**config.mk**
```make
export PLATFORM = ihp-sg13g2
export DESIGN_NAME = rom_rr_arbiter_flat
export DESIGN_NICKNAME = d
export VERILOG_FILES = /design/src/rtl/rom_rr_arbiter_if.sv /design/src/rtl/rom_rr_arbiter.sv /design/src/flat_wrapper.sv
export SDC_FILE = /design/constraint.sdc
export NUM_CORES = 1
export LEC_CHECK = 0
export ABC_AREA = 1
export BUFFER_PORTS_ARGS = -buffer_cell sg13g2_buf_2
export CAP_MARGIN = 20
export CORE_MARGIN = 25
export CORE_UTILIZATION = 40
export CTS_CLUSTER_SIZE = 8
export DETAILED_ROUTE_END_ITERATION = 7
export PLACE_DENSITY_LB_ADDON = 0.25
export REMOVE_ABC_BUFFERS = 1
export SYNTH_ARGS = -nofsm -noshare
export SYNTH_HDL_FRONTEND = slang
export SYNTH_SLANG_ARGS = --single-unit
```
**constraint.sdc**
```tcl
create_clock -name clk -period 3.6 [get_ports clk]
set_input_delay 0 -clock clk [delete_from_list [all_inputs] [get_ports clk]]
set_output_delay 0 -clock clk [all_outputs]
set_load 0.01 [all_outputs]
```
**src/rtl/rom_rr_arbiter_if.sv**
```systemverilog
// Client-side bus of the ROM round-robin arbiter.
// Requesters drive req/req_addr and receive the grant and read-data pulses.
interface rom_rr_arbiter_if #(
    parameter int N_REQ = 4,
    parameter int AW    = 4,
    parameter int DW    = 4
);
    logic [N_REQ-1:0]    req;
    logic [N_REQ*AW-1:0] req_addr;
    logic [N_REQ-1:0]    gnt;
    logic [N_REQ-1:0]    rvalid;
    logic [DW-1:0]       rdata;

    // Client side: issues requests, observes grant and returned data
    modport master (
        output req,
        output req_addr,
        input  gnt,
        input  rvalid,
        input  rdata
    );

    // Arbiter side: samples requests, produces grant and returned data
    modport slave (
        input  req,
        input  req_addr,
        output gnt,
        output rvalid,
        output rdata
    );
endinterface

```
**src/rtl/rom_rr_arbiter.sv**
```systemverilog
// Round-robin arbiter sharing one synchronous ROM read port.
// Each transaction walks IDLE -> READ -> DATA (3 cycles). The ROM control
// pins decode from the state register and the latched address only, so a
// requester's req never reaches the ROM pins combinationally.
module rom_rr_arbiter #(
    parameter int N_REQ = 4,
    parameter int AW    = 4,
    parameter int DW    = 4
) (
    input  logic          clk,
    input  logic          rst,
    rom_rr_arbiter_if.slave bus,
    output logic          busy,
    output logic          rom_cs,
    output logic          rom_rd,
    output logic [AW-1:0] rom_addr,
    input  logic [DW-1:0] rom_out
);
    localparam int IW = (N_REQ > 1) ? $clog2(N_REQ) : 1;

    localparam logic [1:0] IDLE = 2'd0;
    localparam logic [1:0] READ = 2'd1;
    localparam logic [1:0] DATA = 2'd2;

    logic [1:0]       state_r;
    logic [IW-1:0]    ptr_r;
    logic [IW-1:0]    id_q_r;
    logic [AW-1:0]    addr_q_r;
    logic [N_REQ-1:0] gnt_r;
    logic [N_REQ-1:0] rvalid_r;
    logic [DW-1:0]    rdata_r;

    logic             found_s;
    logic [IW-1:0]    win_s;
    logic [IW-1:0]    idx_s;

    // Pick the first asserted request starting at ptr and wrapping around
    always_comb begin
        found_s = 1'b0;
        win_s   = '0;
        idx_s   = '0;
        for (int k = 0; k < N_REQ; k++) begin
            idx_s = IW'((int'(ptr_r) + k) % N_REQ);
            if (!found_s && bus.req[idx_s]) begin
                found_s = 1'b1;
                win_s   = idx_s;
            end else begin
                found_s = found_s;
            end
        end
    end

    // Transaction sequencer: grant, ROM read, data capture and return
    always_ff @(posedge clk) begin
        if (rst) begin
            state_r  <= IDLE;
            ptr_r    <= '0;
            id_q_r   <= '0;
            addr_q_r <= '0;
            gnt_r    <= '0;
            rvalid_r <= '0;
            rdata_r  <= '0;
        end else begin
            gnt_r    <= '0;
            rvalid_r <= '0;
            case (state_r)
                IDLE: begin
                    if (found_s) begin
                        addr_q_r     <= bus.req_addr[win_s*AW +: AW];
                        id_q_r       <= win_s;
                        gnt_r[win_s] <= 1'b1;
                        state_r      <= READ;
                    end else begin
                        state_r <= IDLE;
                    end
                end
                READ: begin
                    // The winner drops to lowest priority for the next round
                    if (id_q_r == IW'(N_REQ - 1)) begin
                        ptr_r <= '0;
                    end else begin
                        ptr_r <= id_q_r + 1'b1;
                    end
                    state_r <= DATA;
                end
                DATA: begin
                    rdata_r          <= rom_out;
                    rvalid_r[id_q_r] <= 1'b1;
                    state_r          <= IDLE;
                end
                default: begin
                    state_r <= IDLE;
                end
            endcase
        end
    end

    // ROM pins: cs stays high through DATA so the ROM output is held, not X
    always_comb begin
        rom_cs   = 1'b0;
        rom_rd   = 1'b0;
        rom_addr = '0;
        case (state_r)
            READ: begin
                rom_cs   = 1'b1;
                rom_rd   = 1'b1;
                rom_addr = addr_q_r;
            end
            DATA: begin
                rom_cs   = 1'b1;
                rom_rd   = 1'b0;
                rom_addr = addr_q_r;
            end
            default: begin
                rom_cs   = 1'b0;
                rom_rd   = 1'b0;
                rom_addr = '0;
            end
        endcase
    end

    assign busy       = (state_r != IDLE);
    assign bus.gnt    = gnt_r;
    assign bus.rvalid = rvalid_r;
    assign bus.rdata  = rdata_r;
endmodule
```
**src/flat_wrapper.sv**
```systemverilog
// flat-port wrapper written by rule: the top's interface ports become plain ports
module rom_rr_arbiter_flat 
#(
    parameter int N_REQ = 4,
    parameter int AW    = 4,
    parameter int DW    = 4
)
  (clk, rst, busy, rom_cs, rom_rd, rom_addr, rom_out, bus_req, bus_req_addr, bus_gnt, bus_rvalid, bus_rdata);
  rom_rr_arbiter_if #(.N_REQ(N_REQ), .AW(AW), .DW(DW)) bus_i ();
  input  logic clk;
  input  logic rst;
  output logic busy;
  output logic rom_cs;
  output logic rom_rd;
  output logic [AW-1:0] rom_addr;
  input  logic [DW-1:0] rom_out;
  input wire logic [$bits(bus_i.req)-1:0] bus_req;
  input wire logic [$bits(bus_i.req_addr)-1:0] bus_req_addr;
  output wire logic [$bits(bus_i.gnt)-1:0] bus_gnt;
  output wire logic [$bits(bus_i.rvalid)-1:0] bus_rvalid;
  output wire logic [$bits(bus_i.rdata)-1:0] bus_rdata;
  assign bus_i.req = bus_req;
  assign bus_i.req_addr = bus_req_addr;
  assign bus_gnt = bus_i.gnt;
  assign bus_rvalid = bus_i.rvalid;
  assign bus_rdata = bus_i.rdata;
  rom_rr_arbiter #(.N_REQ(N_REQ), .AW(AW), .DW(DW)) u_core (.clk(clk), .rst(rst), .bus(bus_i), .busy(busy), .rom_cs(rom_cs), .rom_rd(rom_rd), .rom_addr(rom_addr), .rom_out(rom_out));
endmodule
```
* After elaboration in Yosys (flattened, before gate mapping) *
Index checks and enable logic that the tools add are counted.

operators by class
  reduce and logical (&&, ||, !) cells = 14
  order comparisons = 8
  mux-type cells = 26
  $add $sub $neg = 4
  shifts and indexed selects = 1
  bitwise operators = 3
  eq/ne operators = 3

operators with widths
  cell                                                                count
  less-than comparator 2 x 3 -> 1 bit (second input constant)         6
  indexed part select 16 x 5 -> 4 bit                                 1
  two-way mux 1 bit                                                   13
  two-way mux 2 bit                                                   5
  binary-select mux 1 bit (select 2 bit)                              4
  logical AND 1 bit                                                   5
  adder 2 x 1 -> 2 bit (second input constant)                        2
  adder 2 bit (second input constant)                                 2
  demux 1 bit (select 2 bit)                                          2
  equality test 2 bit (second input constant)                         2
  greater-or-equal comparator 2 x 1 -> 1 bit (second input constant)  2
  two-way mux 4 bit                                                   1
  one-hot mux 2 bit (2 select lines)                                  1
  OR reduction 2 bit                                                  2
  zero test 1 bit                                                     3
  NOT 1 bit                                                           3
  OR reduction 3 bit                                                  1
  equality test 2 x 1 -> 1 bit (second input constant)                1
  zero test 2 bit                                                     1
  AND reduction 2 bit                                                 1
  nonzero test 2 bit                                                  1

storage, ports and cells
  bits in registers = 22
  output and inout port bits = 19
  logic and storage cells = 66

* Depth between registers and ports, before layout *
  depth in word-level cells = 16
  gate-level depth with buffers = 13

* Least setup slack after synthesis *
No wires, ideal clock.

  kind = reg2reg
  start point = reg u_core.ptr_r[0]
  end point = reg u_core.addr_q_r[1]
  data arrival time = 1095 ps
  path slack = 2387 ps
  cell stages (with the launch flop) = 13
  setup time = 118 ps
  path buffers = 1
  cell sequence = dfrbpq_1 buf_16 xnor2_1 nor2_2 nor2_2 nand2_1 nand3_1 nand2_2 nand2_2 nor2b_1 nor2_1 nor2b_2 nor2b_2

between the ends
  cells in the longest elaborated chain, start to end = 13
  elaborated cells between the ends (all ways) = 27

ends and longest elaborated chain
  what                                                           line                  RTL
  start: declaration                                             rom_rr_arbiter.sv:26  logic [IW-1:0] ptr_r;
  start signal: assignment                                       rom_rr_arbiter.sv:82  ptr_r <= id_q_r + 1'b1;
  branches (longest 13 deep; another with adder 2 x 1 -> 2 bit)  n/a
  end signal: assignment                                         rom_rr_arbiter.sv:69  addr_q_r <= bus.req_addr[win_s*AW +: AW];
  end: declaration                                               rom_rr_arbiter.sv:28  logic [AW-1:0] addr_q_r;

Several ways; the timed one is not identified. The select of a mux whose other input is x is not followed.
A chain may end at the register's enable or synchronous reset.

* Worst setup path in the final report *
Same ends and word-level chain as after synthesis.

==> qor_table.md <==
| Group | Result | Reported |
|:---|:---|:---|
| outcome | Result of the run | complete, no violations |
| placement | Half-perimeter wire length after placement | 4.19 mm |
| setup path | Slowest Stage Delay on Critical Path | 0.24 ns |
| route | Total wirelength of the detailed-routed design | 5.02 mm |
| global route | Antenna violations before repair | 0 |
| cts | Clock H-tree levels | 2 |
| timing | Final count of negative-setup-slack endpoints | 0 |
| logic synthesis | Largest cells by area after synthesis | dfrbpq_1 (45%), nand2_1 (11%), nor2_1 (6.6%), nand3_1 (6.0%), a21oi_1 (5.3%) |
| floorplanning | Effective utilization at floorplan | 41.4% |
| job | Maximum capacitance violations | 0 |
| cts | Insertion delay of the later-clocked pin in the worst-skew pair | 0.19 ns |
| floorplanning | Inserted tap cell count | 0 |
| final layout | Inserted Diodes | 0 |
| logic synthesis | Library cell occupying the most area in the post-synthesis netlist | dfrbpq_1 |
| timing | Worst Tran Pin Value | 0.237 ns |
| floorplanning | Width of the die | 127 um |
| timing | Clock tree skew after final layout | 0.00199 ns |
| logic synthesis | Number of synthesized register bits | 22 |
| final layout | Leading cell type in the layout, fill and taps excluded | buf_2 |
| route | Ratio of routed vias to standard cells | 4.87 |
| global route | Vias in the first global route | 1334 |
| power | Total power draw | 704 uW |
| final layout | Area growth syn-to-layout | 29.1% |
| hold path | Hold path endpoint | u_core.addr_q_r[0] |
| cts | Clock tree from TritonCTS | done |
| setup path | Critical path peak fanout | 8 |
| hold path | Tightest Hold Check Type | in2reg |
| timing | Peak Freq | 0.625 GHz |
| setup path | Type of element launching the critical path | flip-flop |
| timing | Final Hold Vio Count | 0 |
| setup path | Setup slack of the most critical reg-to-reg path | 2.00 ns |
| setup path | Required time of the critical path | 3.67 ns |
| power | Power density normalized to cell area | 227 mW/mm2 |
| cts | Clock tree sinks | 22 |
| setup path | Worst setup startpoint | u_core.ptr_r[0] |
| global route | Metal2 Use GR | 11.3% |
| route | First-pass detailed-route iteration total | 4 |
| setup path | Worst setup EP type | flip-flop |
| route | Routed length per placed instance | 19.2 um |
| placement | Number of buffers inserted by port buffering | 44 |
| floorplanning | Row count | 20 |
| cts | Clock buffers created by TritonCTS | 5 |
| final layout | Fill cell instance count of the final layout | 357 |
| setup path | Crit-path cells | buf_1 -> nand2_1 -> a21oi_1 -> nor2_1 -> nand2_1 -> nand3_1 -> nand2_2 -> buf_1 -> nand2_2 -> nor2b_1 -> nor2_1 -> nor2b_2 -> nor2b_2 |
| setup path | Crit Path Class | reg2reg |
| timing | Final Critical Period | 1.60 ns |
| setup path | Worst Reg2Reg Path Length in Cells | 13 |
| global route | Pin count of the biggest net entering global routing | 9 |
| setup path | Launching point of the worst reg2reg path | u_core.ptr_r[0] |
| timing | Sum of negative setup slack | 0 ns |
| route | Drt initial violations | 81 |
| logic synthesis | Cell count after synthesis | 179 |
| floorplanning | Boundary pin count | 45 |
| final layout | Final layout net count | 287 |
| power | Largest vdd supply drop | 2.00 mV |
| timing | Share of the clock period used by the worst path | 44.5% |
| global route | GRT Total Usage | 4.35% |
| power | Leakage component of the power | 0.182 uW |
| timing | Rel. slew slack | 90.5% |
| timing | Pins over their fanout limit | 0 |
| placement | Gpl congestion | 0.496 |
| cts | CTS clk-pin slew, worst paths | 0.04 ns |
| power | Fraction of power consumed by the clock network | 14.6% |
| setup path | End of the worst register-to-register path | u_core.addr_q_r[1] |
| logic synthesis | Part of the Yosys area used for sequential elements | 44.9% |
| floorplanning | Die Area | 0.0163 mm2 |
| logic synthesis | YS warnings | 1 |
| final layout | Layout cell share with drive strength beyond 1 | 22.6% |
| hold path | Count of cells along the worst hold path | 5 |
| setup path | CP max-delay cell | dfrbpq_1 |
| logic synthesis | Post-synthesis instance area | 0.00240 mm2 |
| cts | Clock root buffer | buf_4 |
| power | Combinational fraction of design power | 29.9% |
| global route | First-pass GRT wire length | 7.75 mm |
| cts | Longest Clk Path Bufs | 2 |
| timing | Slew Viols, Final | 0 |
| global route | Metal3 Track Usage GR | 6.67% |
| route | Total vias in the final route | 1271 |
| logic synthesis | Count of distinct cell types in the synthesized netlist | 19 |
| setup path | Data arrival time of the critical path | 1.67 ns |
| power | Proportion of power drawn by flip-flops and latches | 55.5% |
| logic synthesis | Proportion of netlist area held by the largest area contributor | 44.9% |
| hold path | Min-delay src | bus_req_addr[12] |
| global route | Most heavily used metal layer in global routing | Metal2 |
| power | Switching Share | 26.7% |
| power | Switching power total | 188 uW |
| global route | GR Util Metal4 | 0% |
| floorplanning | Area of the core | 0.00581 mm2 |
| timing | Setup repair after global routing missed its margin | no |
| route | DRC violations left | 0 |
| route | Count of nets left with antenna violations after detail routing | 0 |
| power | Internal power | 515 uW |
| final layout | Most frequent cells in the layout | buf_2 (44), nand2_1 (37), inv_1 (23) |
| floorplanning | Die H | 127 um |
| logic synthesis | Average cell area after synthesis | 13.4 um2 |
| global route | Grt ovf | 0 |
[worst max path at each step]
stage / slack [ns] / cells past startpoint / end
floorplan: 2.32 / 10 / u_core.addr_q_r[2]
global placement: 2.02 / 15 / u_core.addr_q_r[1]
detailed placement: 1.99 / 13 / u_core.addr_q_r[1]
CTS: 1.98 / 13 / u_core.addr_q_r[1]
global route: 1.76 / 15 / u_core.addr_q_r[3]
finish: 2.00 / 13 / u_core.addr_q_r[1]
[worst max-delay path, delay by kind of cell, from the launching register on]
| kind | cells | cell delay (ns) |
|---|---|---|
| compound gates | 1 | 0.15 |
| flops | 1 | 0.24 |
| buf+inv | 2 | 0.34 |
| simple gates | 10 | 0.75 |
[timing repair]
item                       CTS  global route
resized for setup            0             0
hold buffers                 5             0
setup endpoints to repair    0             0
hold endpoints to repair     5             0
setup buffers                0             0
[logic make-up after synthesis]
kind of cell / synth area share (%)
AO/OA/AOI/OAI: 8.69
XOR/XNOR: 1.81
buffers and inverters: 8.23
flip-flops: 44.9
other: 0.302
AND/OR/NAND/NOR: 36.1
[area by class of cell]
cell class,count,area [um2],area share (%)
Inverter,23,129,4.15
Timing Repair Buffer,56,532,17.1
Tie cell,22,160,5.15
Clock inverter,2,10.9,0.351
Clock buffer,5,72.6,2.34
Sequential cell,22,1080,34.8
Multi-Input combinational cell,131,1120,36.1
[per-stage QoR]
stage               hold slack (ns)  instances  area, um2  util, %  setup slack, ns
finish                       0.0910        261       3100     53.4             2.00
CTS                          0.0848        261       3100     53.4             1.98
global route                 0.0926        261       3100     53.4             1.76
floorplan                    0.0581        198       2490        -             2.32
global placement              0.164        249       2940     50.6             2.02
detailed placement            0.165        249       2940     50.6             1.99
[power groups by stage]
stage / clock network (uW) / logic, uW / registers [uW]
after global routing: 115 / 239 / 393
after global placement: 0 / 205 / 394
after detailed placement: 0 / 206 / 395
final: 103 / 210 / 391
after floorplan: 0 / 137 / 395
after CTS: 106 / 210 / 391
[state kept, by name (all words and copies together), names as in the netlist]
signal             cells
u_core.addr_q_r        4
u_core.bus.gnt         4
u_core.bus.rdata       4
u_core.bus.rvalid      4
u_core.id_q_r          2
u_core.ptr_r           2
u_core.state_r         2
[routing by layer]
| metal | wire length, um | vias to the layer above |
|---|---|---|
| Metal5 | 0 | - |
| Metal4 | 81 | 0 |
| Metal2 | 2920 | 529 |
| Metal3 | 2020 | 16 |
| Metal1 | - | 726 |
[cells in the mapped netlist]
cell type / instances
xor2_1: 1
nand4_1: 1
nor2_1: 22
xnor2_1: 2
nand2_2: 2
inv_2: 2
buf_16: 1
nor2b_2: 3
nor3_1: 8
dfrbpq_1: 22
inv_1: 21
nand2_1: 37
o21ai_1: 9
nand3_1: 16
nor2_2: 3
nor2b_1: 13
tiehi: 1
buf_8: 1
a21oi_1: 14
Note: power is estimated with default switching activity, not from simulation.
